`src/rtl/rf_writeback_arbiter_pkg.sv`:
```
// Shared widths and grant encoding for the register-file writeback arbiter.
package rf_writeback_arbiter_pkg;
  localparam int XLEN      = 64;
  localparam int NREG      = 32;
  localparam int REG_IDX_W = 5;

  typedef enum logic {
    GRANT_ALU = 1'b0,
    GRANT_MEM = 1'b1
  } grant_e;
endpackage

```
`src/rtl/rf_writeback_arbiter_rr_arb2.sv`:
```
// Two-way round-robin arbiter. req[0]/gnt[0] is the ALU and req[1]/gnt[1] is MEM.
module rr_arb2
  import rf_writeback_arbiter_pkg::*;
(
  input  logic       clk,
  input  logic       rst,
  input  logic [1:0] req,
  output logic [1:0] gnt
);

  grant_e r_last_grant;

  // Grant is a function of req and r_last_grant only. Every grant is a
  // transfer, because a requester is granted only while it is valid.
  always_comb begin
    gnt = 2'b00;
    if (!rst) begin
      case (req)
        2'b01:   gnt = 2'b01;
        2'b10:   gnt = 2'b10;
        2'b11:   gnt = (r_last_grant == GRANT_MEM) ? 2'b01 : 2'b10;
        default: gnt = 2'b00;
      endcase
    end
  end

  // Resetting to MEM means the ALU wins the first tie.
  always_ff @(posedge clk) begin
    if (rst) begin
      r_last_grant <= GRANT_MEM;
    end else if (gnt[0]) begin
      r_last_grant <= GRANT_ALU;
    end else if (gnt[1]) begin
      r_last_grant <= GRANT_MEM;
    end
  end

endmodule

```
`src/rtl/rf_writeback_arbiter.sv`:
```
// Merges the ALU and load writeback ports into one register-file write port,
// and keeps a pending-write scoreboard that drives the hazard output.
module rf_writeback_arbiter
  import rf_writeback_arbiter_pkg::*;
#(
  parameter int XLEN = rf_writeback_arbiter_pkg::XLEN,
  parameter int NREG = rf_writeback_arbiter_pkg::NREG
) (
  input  logic                 clk,
  input  logic                 rst,
  input  logic                 issue_valid,
  input  logic [REG_IDX_W-1:0] issue_rd,
  input  logic                 alu_valid,
  input  logic [REG_IDX_W-1:0] alu_rd,
  input  logic [XLEN-1:0]      alu_data,
  output logic                 alu_ready,
  input  logic                 mem_valid,
  input  logic [REG_IDX_W-1:0] mem_rd,
  input  logic [XLEN-1:0]      mem_data,
  output logic                 mem_ready,
  input  logic [REG_IDX_W-1:0] rs1,
  input  logic [REG_IDX_W-1:0] rs2,
  output logic                 hazard,
  output logic [NREG-1:0]      busy_mask,
  output logic                 RegWrite,
  output logic [REG_IDX_W-1:0] WriteReg,
  output logic [XLEN-1:0]      WriteData
);

  logic [1:0]           w_gnt;
  logic                 w_xfer;
  logic [REG_IDX_W-1:0] w_rd;
  logic [XLEN-1:0]      w_data;
  logic [NREG-1:0]      w_busy_nxt;

  rr_arb2 u_arb (
    .clk (clk),
    .rst (rst),
    .req ({mem_valid, alu_valid}),
    .gnt (w_gnt)
  );

  assign alu_ready = w_gnt[0];
  assign mem_ready = w_gnt[1];
  assign w_xfer    = |w_gnt;
  assign w_rd      = w_gnt[1] ? mem_rd   : alu_rd;
  assign w_data    = w_gnt[1] ? mem_data : alu_data;

  // The set is applied after the clear, so a new producer of the same rd wins.
  always_comb begin
    w_busy_nxt = busy_mask;
    if (w_xfer && (w_rd != '0)) begin
      w_busy_nxt[w_rd] = 1'b0;
    end
    if (issue_valid && (issue_rd != '0)) begin
      w_busy_nxt[issue_rd] = 1'b1;
    end
  end

  // Hazard reads the registered mask, so a clear in this cycle is not forwarded.
  assign hazard = ((rs1 != '0) && busy_mask[rs1]) ||
                  ((rs2 != '0) && busy_mask[rs2]);

  // Write port stage. Writes to x0 are accepted but never reach the file.
  always_ff @(posedge clk) begin
    if (rst) begin
      RegWrite  <= 1'b0;
      WriteReg  <= '0;
      WriteData <= '0;
      busy_mask <= '0;
    end else begin
      RegWrite  <= w_xfer && (w_rd != '0);
      busy_mask <= w_busy_nxt;
      if (w_xfer) begin
        WriteReg  <= w_rd;
        WriteData <= w_data;
      end
    end
  end

endmodule

```
`config.mk`:
```
export PLATFORM = ihp-sg13g2
export DESIGN_NAME = rf_writeback_arbiter
export DESIGN_NICKNAME = d
export VERILOG_FILES = /design/src/rtl/rf_writeback_arbiter_pkg.sv /design/src/rtl/rf_writeback_arbiter_rr_arb2.sv /design/src/rtl/rf_writeback_arbiter.sv
export SDC_FILE = /design/constraint.sdc
export NUM_CORES = 1
export LEC_CHECK = 0
export BUFFER_PORTS_ARGS = -buffer_cell sg13g2_buf_2
export CAP_MARGIN = 25
export CORE_ASPECT_RATIO = 1.5
export CORE_MARGIN = 20
export CORE_UTILIZATION = 45
export CTS_CLUSTER_DIAMETER = 100
export DETAILED_ROUTE_END_ITERATION = 10
export GPL_TIMING_DRIVEN = 0
export PLACE_DENSITY = 0.76
export SYNTH_ARGS = -nofsm -noshare
export SYNTH_HDL_FRONTEND = slang
export SYNTH_SLANG_ARGS = --single-unit
export TNS_END_PERCENT = 50
```
`constraint.sdc`:
```
create_clock -name clk -period 1.91 [get_ports clk]
set_input_delay 0.382 -clock clk [delete_from_list [all_inputs] [get_ports clk]]
set_output_delay 0.382 -clock clk [all_outputs]
set_load 0.02 [all_outputs]
```
==> results of run 1 <==
[worst min-delay path: stages (launching register included)]
cell	delay [ps]
dfrbpq_1	170
nand3b_1	50
o21ai_1	40
[cells in the final DEF, fill, tap and decap left out]
cell type,n
a21o_1,1
a21oi_1,36
a221oi_1,2
a22oi_1,65
and2_1,3
buf_1,56
buf_16,16
buf_2,267
buf_4,3
buf_8,5
dfrbpq_1,102
inv_1,83
inv_4,1
mux2_1,71
mux2_2,1
mux4_1,15
nand2_1,35
nand2_2,2
nand2b_1,8
nand3_1,4
nand3b_1,8
nor2_1,13
nor2_2,1
nor2b_1,6
nor2b_2,1
nor3_1,11
o21ai_1,45
or2_1,1
or3_1,2
or4_1,1
tiehi,102
tielo,1
[Yosys cell counts (11+ instances only)]
| library cell | count | area [sq um] |
|---|---|---|
| a21oi_1 | 36 | 327 |
| a22oi_1 | 65 | 705 |
| buf_1 | 32 | 232 |
| dfrbpq_1 | 102 | 5000 |
| inv_1 | 73 | 397 |
| mux2_1 | 71 | 1290 |
| mux4_1 | 15 | 572 |
| nand2_1 | 35 | 254 |
| nor2_1 | 13 | 94.3 |
| nor3_1 | 11 | 99.8 |
| o21ai_1 | 45 | 408 |
[flip-flops by register name (all words and copies together), names as in the netlist]
name                count
WriteData              64
busy_mask              31
WriteReg                5
RegWrite                1
u_arb.r_last_grant      1
[area by class of cell]
type / count / area share (%)
Inverter: 74 / 2.89
Tie cell: 103 / 5.29
Multi-Input combinational cell: 332 / 29.7
Buffer: 42 / 2.65
Sequential cell: 102 / 35.4
Clock inverter: 10 / 0.385
Timing Repair Buffer: 288 / 18.4
Clock buffer: 17 / 5.31
[per-layer routing]
layer   share of wire [%]  vias to the layer above  global-route usage, %  routed length [microns]
Metal5                  0                        -                      0                        0
Metal4                4.3                        0                  0.243                     1220
Metal3                 47                      177                   17.4                    13400
Metal2                 48                     2401                   26.2                    13700
Metal1                  -                     2756                      -                        -
[power groups by stage]
stage | combinational [W] | clock (W) | sequential [W]
2_1_floorplan | 0.000305 | 0 | 0.00314
3_3_place_gp | 0.000636 | 0 | 0.00309
3_5_place_dp | 0.000662 | 0 | 0.00309
4_1_cts | 0.000665 | 0.00195 | 0.00307
5_1_grt | 0.000727 | 0.00202 | 0.00307
6_report | 0.000671 | 0.00191 | 0.00306
[logic make-up after synthesis]
group	share of synthesized area (%)
AO/OA/AOI/OAI	14.8
multiplexers	18.8
flip-flops	50.0
buffers and inverters	7.81
other	0.145
AND/OR/NAND/NOR	8.36
[path summary, 6_finish.rpt]
| path | from | end | slack, ps |
|---|---|---|---|
| worst min register to register | WriteReg[0] | WriteReg[0] | 300 |
| worst max register to register | u_arb.r_last_grant | WriteData[52] | 200 |
| worst min-delay path | WriteReg[0] | WriteReg[0] | 300 |
| worst max-delay path | rs2[2] | hazard | 80 |
[stage by stage]
stage	TNS, ps	instance area (sq um)	util [%]
after detailed placement	-11050	13300	61.5
after global routing	0	14100	65.5
after floorplan	0	10700	-
final	0	14100	65.5
after CTS	0	14100	65.3
after global placement	0	13000	60.5
[repair_timing]
item | in CTS | in global routing
setup endpoints to repair | 9 | 19
resized for setup | 5 | 7
hold buffers | 0 | 0
==> out/metrics.cfg, run 1 <==
[status]
status=finished with violations
violations=max-fanout violations

[floorplan]
die_h_microns=222
io_pins=263
die_w_microns=162
placementRows=47
nWellTaps=0
core-area_sq_um=21600
dieArea_sq_um=36000
start_util_pct=46.3

[placement]
place_ws_ps=-319
dp_hpwl_mm=24.1
portBuffers=256
gp_congestion=0.643
placedCellCount=941

[clocking]
cts_buffers=17
root_buffer=buf_8
cts_max_level=4
cts_buffer_depth=2
cts_sinks=102
clk_pin_slew_ps=30
clkLatencyLatePin_ps=300
cts_tree=built
cts_setup_buffers=0

[layout]
nets=1118
fin_cells=968
antenna_cells=0
area_growth_pct=41.4
fill_cells=1110
seqCellArea_sq_um=5000
multi_input_area_sq_um=4200
drive_gt1_share_pct=30.7

[yosys]
ys.flop_type=dfrbpq_1
synth_cell_types=31
syn-cell-area_sq_um=9990
yosys_warnings=1
ys_seq_elements=102
synth.avg_cell_area_sq_um=18.1
ys_seq_area_share_pct=50.0
syn_inst=552

[power]
seqPwrFrac_pct=54.3
swShare_pct=18.2
power.density_nw_per_um2=400
irDropWorstVdd_uv=8770
power_w=0.00564
internal-power_w=0.00462
clock_power_share_pct=33.8
p_leak_nw=555
switchingPower_w=0.00103
p_comb_share_pct=11.9

[global_routing]
grt.total_usage_pct=10.7
grt_max_degree=17
grt_pass1_wl_mm=41.3
first_global_vias=5485
antenna_found_initial=0
grt_overflow=0

[timing]
finalHoldViolations=0
fin_crit_sh_pct=95.7
rsz0062_at_grt=false
worst_pin_slew_ps=353
finClkSkew_ps=11.4
slew_headroom_pct=85.9
finalSetupViolations=0
worst_slack_ps=81.6
fmax_ghz=0.547
hold_ws_ps=296
fanout_violations=1
period_minus_slack_ps=1830
maxSlewViolCount=0

[job]
drv_cap=0

[worst_setup_path]
path_class=input port to primary output
crit_required_ps=1530
r2r_cells=12
end_kind=primary output
crit_chain=buf_1 -> buf_1 -> mux4_1 -> mux4_1 -> nand2_1 -> o21ai_1 -> or4_1 -> buf_2
cp_data_arrival_time_ps=1450
critPathTopFamily=buffers and inverters
slowest_stage=buf_1
worst-path-stages=8
crit_buf_inv=3
crit_path_max_fanout=8
start_kind=input port
slowest_delay_ps=230

[detailed_routing]
vias=5334
drc=0
drt_iter0_drc=325
routed_wl_mm=28.3
firstDrtPassIters=5
ant_nets=0
avgRoutedWirePerCell_microns=29.3
viasPerCell=5.51

[hold_path]
worstHoldPathCells=2
hold_class=flip-flop to flip-flop

Power figures use the tool's default switching activity.
==> run 2: changes to the inputs <==
PLACE_DENSITY = 0.74   (was 0.76)
SYNTH_HIERARCHICAL = 1   (was unset)
==> out/metrics.cfg, run 2 <==
[worst_setup_path]
crit_path_max_fanout=8  ; unchanged
cp_data_arrival_time_ps=1410  ; -40 ps
crit_required_ps=1530  ; about the same
path_class=input port to primary output
end_kind=primary output
r2r_cells=12  ; unchanged
start_kind=input port

[floorplan]
io_pins=263  ; unchanged
core-area_sq_um=23400  ; +8.4%
dieArea_sq_um=38200  ; +6.3%
start_util_pct=46.2  ; -0.14 points
nWellTaps=0  ; unchanged
die_h_microns=230  ; +3.2%
die_w_microns=166  ; +3.0%
placementRows=49  ; +4.3%

[global_routing]
grt.total_usage_pct=11.4  ; +0.66 points
grt_overflow=0  ; unchanged
grt_max_degree=17  ; unchanged
use_metal4_pct=0.0241  ; -0.22 points
grt_pass1_wl_mm=46.9  ; +14%
use_metal2_pct=30.0  ; +3.8 points
antenna_found_initial=0  ; unchanged
top_usage_layer=Metal2
first_global_vias=6013  ; +9.6%
use_metal3_pct=17.1  ; -0.33 points

[layout]
fill_cells=1289  ; +16%
drive_gt1_share_pct=28.1  ; -2.6 points
area_growth_pct=38.7
largest_register_ffs=64  ; unchanged
layout_commonest_cell=buf_2
final_cell_mix=279 x buf_2, 165 x a21oi_1, 102 x dfrbpq_1, 102 x tiehi, 100 x nand2_1
reg_top3=WriteData: 64 flops, busy_mask: 31 flops, WriteReg: 5 flops
nets=1289  ; +15%
antenna_cells=0  ; unchanged
top_register=WriteData

[timing]
finalSetupViolations=0  ; unchanged
period_minus_slack_ps=1790  ; -36.0 ps
hold_ws_ps=271  ; -25.4 ps
finClkSkew_ps=2.56  ; -8.86 ps
fmax_ghz=0.558  ; +2.0%
slew_headroom_pct=85.2  ; -0.72 points
fin_crit_sh_pct=93.8  ; -1.9 points
rsz0062_at_grt=false
fanout_violations=1  ; unchanged
maxSlewViolCount=0  ; unchanged
finalHoldViolations=0  ; unchanged
worst_pin_slew_ps=371  ; +18.1 ps
tns_ps=0  ; unchanged

[status]
status=finished with violations
violations=max-fanout violations

[detailed_routing]
ant_nets=0  ; unchanged
vias=6200  ; +16%
drc=0  ; unchanged
routed_wl_mm=32.9  ; +16%
drt_iter0_drc=376  ; +16%
viasPerCell=5.44  ; -1.2%
firstDrtPassIters=4  ; -1
avgRoutedWirePerCell_microns=28.9  ; -1.4%

[yosys]
syn_inst=713  ; +29%
synth.most_common_cell=a21oi_1
synth_top_area_share_pct=46.3  ; -3.7 points
syn-cell-area_sq_um=10800  ; +8.0%
yosysTopAreaCell=dfrbpq_1
yosys_warnings=4  ; +3
synth_commonest_cells=165 x a21oi_1, 102 x dfrbpq_1, 100 x nand2_1, 81 x nor2_1, 73 x nand2b_1
synth.avg_cell_area_sq_um=15.1  ; -16%
yosys-top-cells-area=dfrbpq_1 46%, a21oi_1 14%, nand2_1 6.7%
ys_seq_elements=102  ; unchanged
ys_seq_area_share_pct=46.3  ; -3.7 points
synth_cell_types=35  ; +13%
ys.flop_type=dfrbpq_1

[hold_path]
worstHoldPathCells=3  ; +1
hold_class=input port to flip-flop

[clocking]
cts_buffer_depth=2  ; unchanged
cts_setup_buffers=0  ; unchanged
cts_max_level=4  ; unchanged
cts_tree=built
clk_pin_slew_ps=30  ; about the same
root_buffer=buf_8
hold_buffers=0  ; unchanged
clkLatencyLatePin_ps=300  ; about the same
cts_sinks=102  ; unchanged
cts_buffers=17  ; unchanged

[power]
p_leak_nw=604  ; +8.8%
p_comb_share_pct=12.7  ; +0.8 points
internal-power_w=0.00462  ; about the same
switchingPower_w=0.00110  ; +6.9%
irDropWorstVdd_uv=22600  ; +160%
seqPwrFrac_pct=53.4  ; -0.9 points
power.density_nw_per_um2=382  ; -4.5%
clock_power_share_pct=34.0  ; +0.2 points
swShare_pct=19.2  ; +1.0 points

[placement]
gp_congestion=0.640  ; -0.44%
dp_hpwl_mm=27.2  ; +13%
portBuffers=254  ; -0.78%

[job]
drv_cap=0  ; unchanged

-- run 2: cell types whose count changed in the layout (fill, tap and decap cells not counted), sizes merged, moves of 28 or more --
cell	delta
a21oi	+130
nand2	+69
nand2b	+67
nor2	+67
inv	-66
mux2	-66
a22oi	-60
buf	+28
-- run 2: repair_timing --
action | in CTS | in global routing
resized for setup | 1 | 5
endpoints found under the setup margin | 1 | 50
hold endpoints to repair | 0 | 0
-- run 2: logic make-up after synthesis --
group,Yosys count,synth area share [%]
mux,19,5.61
buf+inv,67,5.98
simple gates,311,23.8
other cells,3,0.202
flops,102,46.3
compound gates,211,18.1
-- run 2: cell type report --
cell class / count / area (sq um) / area share (%)
multi-input combinational: 541 / 5130 / 34.3
sequential: 102 / 5000 / 33.4
timing repair buffer: 299 / 2650 / 17.7
clock buffer: 17 / 749 / 5.01
tie: 103 / 748 / 4.99
buffer: 59 / 601 / 4.01
clock inverter: 10 / 54.4 / 0.364
inverter: 8 / 45.4 / 0.303
-- run 2: worst paths after layout --
kind              slack, ps               start            end
setup / recovery        120              rs2[1]         hazard
setup reg to reg        260  u_arb/r_last_grant  WriteData[14]
hold reg to reg         330         WriteReg[4]    WriteReg[4]
hold / removal          270        mem_data[49]  WriteData[49]
-- run 2: stage by stage --
stage / setup WS (ps) / power (W) / util, % / cell area (sq um) / cells
2_1_floorplan: 323 / 0.00348 / - / 11500 / 813
3_3_place_gp: 198 / 0.00375 / 59.1 / 13800 / 1067
3_5_place_dp: -274 / 0.00379 / 60.5 / 14200 / 1112
4_1_cts: 37.4 / 0.00573 / 64.0 / 15000 / 1139
5_1_grt: 30.2 / 0.00589 / 64.0 / 15000 / 1139
6_report: 118 / 0.00572 / 64.0 / 15000 / 1139
-- run 2: metal layers --
metal,vias up,wire length (microns)
Metal5,-,134
Metal4,4,1300
Metal3,166,14000
Metal2,2789,17400
Metal1,3241,-
-- run 2: power groups by stage --
stage | sequential [W] | clock (W) | combinational, W
6_report | 0.00305 | 0.00194 | 0.000723
5_1_grt | 0.00306 | 0.00204 | 0.000789
3_5_place_dp | 0.00308 | 0 | 0.000715
4_1_cts | 0.00305 | 0.00197 | 0.000718
3_3_place_gp | 0.00307 | 0 | 0.000681
2_1_floorplan | 0.00313 | 0 | 0.000347
-- run 2: critical path, stage by stage --
cell and delay, ps:
buf_4 70, buf_2 130, mux2_1 180, a221oi_1 170, nor4_2 80, nor4_2 130, nand3_1 130, buf_2 130
==> run 3: changes to the inputs <==
PLACE_DENSITY = 0.76   (was 0.74)
==> out/metrics.cfg, run 3 (same netlist as run 2, synthesis figures left out) <==
[status]
status=finished with violations
violations=max-fanout violations

[clocking]
cts_buffers=17  ; unchanged
hold_buffers=0  ; unchanged
cts_buffer_depth=2  ; unchanged
clk_pin_slew_ps=30  ; about the same
cts_sinks=102  ; unchanged
clkLatencyLatePin_ps=300  ; about the same
cts_tree=built
root_buffer=buf_8
cts_max_level=4  ; unchanged

[timing]
slew_headroom_pct=82.7  ; -2.5 points
finalSetupViolations=0  ; unchanged
fmax_ghz=0.543  ; -2.7%
tns_ps=0  ; unchanged
fanout_violations=1  ; unchanged
rsz0062_at_grt=false
finalHoldViolations=0  ; unchanged
worst_pin_slew_ps=433  ; +62.0 ps
fin_crit_sh_pct=96.4  ; +2.6 points
period_minus_slack_ps=1840  ; +49.0 ps
finClkSkew_ps=7.07  ; +4.51 ps
maxSlewViolCount=0  ; unchanged

[worst_setup_path]
cp_common_cell=buf_2
cp_data_arrival_time_ps=1460  ; +50 ps
r2r_start=u_arb/r_last_grant
r2r_cells=11  ; -1
crit_chain=buf_4 -> buf_2 -> mux4_1 -> or2_1 -> nand4_1 -> and4_1 -> nand3_1 -> buf_2
end_kind=primary output
critPathTopFamily=simple AND/OR/NAND/NOR gates
crit_buf_inv=3  ; unchanged
slowest_delay_ps=270  ; +90 ps
rrSetupSlack_ps=180  ; -80 ps
path_class=input port to primary output
crit_path_max_fanout=8  ; unchanged
start_kind=input port
crit_required_ps=1530  ; about the same
regToRegEndpoint=WriteData[33]
slowest_stage=mux4_1

[power]
p_leak_nw=600  ; -0.69%
irDropWorstVdd_uv=8010  ; -65%
power.density_nw_per_um2=381  ; -0.16%

[floorplan]
placementRows=49  ; unchanged
nWellTaps=0  ; unchanged
core-area_sq_um=23400  ; unchanged
die_w_microns=166  ; unchanged
start_util_pct=46.2  ; unchanged
die_h_microns=230  ; unchanged
dieArea_sq_um=38200  ; unchanged
io_pins=263  ; unchanged

[global_routing]
use_metal2_pct=30.0  ; +0.048 points
first_global_vias=6263  ; +4.2%
grt_overflow=0  ; unchanged
antenna_found_initial=0  ; unchanged
top_usage_layer=Metal2
grt.total_usage_pct=11.3  ; -0.098 points
grt_max_degree=17  ; unchanged
use_metal3_pct=16.2  ; -0.89 points
grt_pass1_wl_mm=47.2  ; +0.69%
use_metal4_pct=0.712  ; +0.69 points

[hold_path]
hold_class=input port to flip-flop
hold_end=WriteData[6]
holdCritStartpoint=mem_data[6]
worstHoldPathCells=3  ; unchanged

[detailed_routing]
drc=0  ; unchanged
ant_nets=0  ; unchanged
firstDrtPassIters=4  ; unchanged
drt_iter0_drc=329  ; -13%
routed_wl_mm=32.4  ; -1.5%
vias=6283  ; +1.3%
avgRoutedWirePerCell_microns=28.4  ; -1.5%
viasPerCell=5.52  ; +1.3%

[placement]
placedCellCount=1112  ; unchanged
placed_area_sq_um=14200  ; unchanged
dp_hpwl_mm=26.9  ; -0.97%
gp_congestion=0.638  ; -0.41%
portBuffers=254  ; unchanged

[layout]
layout_commonest_cell=buf_2
nets=1289  ; unchanged
antenna_cells=0  ; unchanged
fin_area_sq_um=15000  ; about the same
fill_cells=1303  ; +1.1%
fin_cells=1139  ; unchanged
area_growth_pct=38.6  ; about the same
reg_top3=WriteData: 64 flops, busy_mask: 31 flops, WriteReg: 5 flops
drive_gt1_share_pct=28.0  ; -0.088 points
final_cell_mix=279 x buf_2, 165 x a21oi_1, 102 x dfrbpq_1, 102 x tiehi, 100 x nand2_1
largest_register_ffs=64  ; unchanged
final_util_pct=64.0  ; about the same
top_register=WriteData

[job]
drv_cap=0  ; unchanged

run 3: layout make-up:
type                            count  area, sq um  area share [%]
Multi-Input combinational cell    541         5130            34.3
Sequential cell                   102         5000            33.4
Timing Repair Buffer              299         2640            17.6
Clock buffer                       17          749            5.01
Tie cell                          103          748            5.00
Buffer                             59          601            4.01
Clock inverter                     10         54.4           0.364
Inverter                            8         45.4           0.303
run 3: worst register-to-register path, stage by stage, from the launching register on:
cell	delay, ps
dfrbpq_1	180
nand2_1	50
and2_1	110
buf_8	90
buf_2	100
buf_1	220
buf_2	150
buf_1	180
buf_2	140
buf_1	180
a21oi_1	120
nor2_1	80
run 3: what timing repair did:
action / CTS / global route
pin swaps: 0 / 0
setup endpoints to repair: 1 / 41
setup buffers: 0 / 0
resized for setup: 1 / 3
endpoints found under the hold margin: 0 / 0
run 3: how the worst max path moves through the flow:
| stage | start | to | slack, ps | depth (start not counted) |
|---|---|---|---|---|
| after floorplan | rs2[0] | hazard | 320 | 6 |
| after global placement | rs2[0] | hazard | 250 | 7 |
| after detailed placement | rst | WriteData[23] | -270 | 13 |
| after CTS | rst | WriteReg[2] | 40 | 13 |
| after global routing | rs2[0] | hazard | 6 | 8 |
| final | rs2[0] | hazard | 70 | 8 |
run 3: per-stage QoR:
stage	setup slack [ps]	total power, W	hold WS (ps)
floorplan	323	0.00348	343
global placement	251	0.00376	321
detailed placement	-271	0.00379	320
CTS	41.5	0.00574	242
global route	6.31	0.00589	228
finish	68.6	0.00570	269
run 3: power by group:
part	switching, W	total (W)	internal, W
clock network	0.000661	0.00193	0.00127
registers	0.0000365	0.00305	0.00302
logic	0.000390	0.000719	0.000329
run 3: metal layers:
metal / vias up / routed length [microns]
Metal3: 206 / 13400
Metal2: 2842 / 17100
Metal1: 3233 / -
Metal5: - / 10
Metal4: 2 / 1830
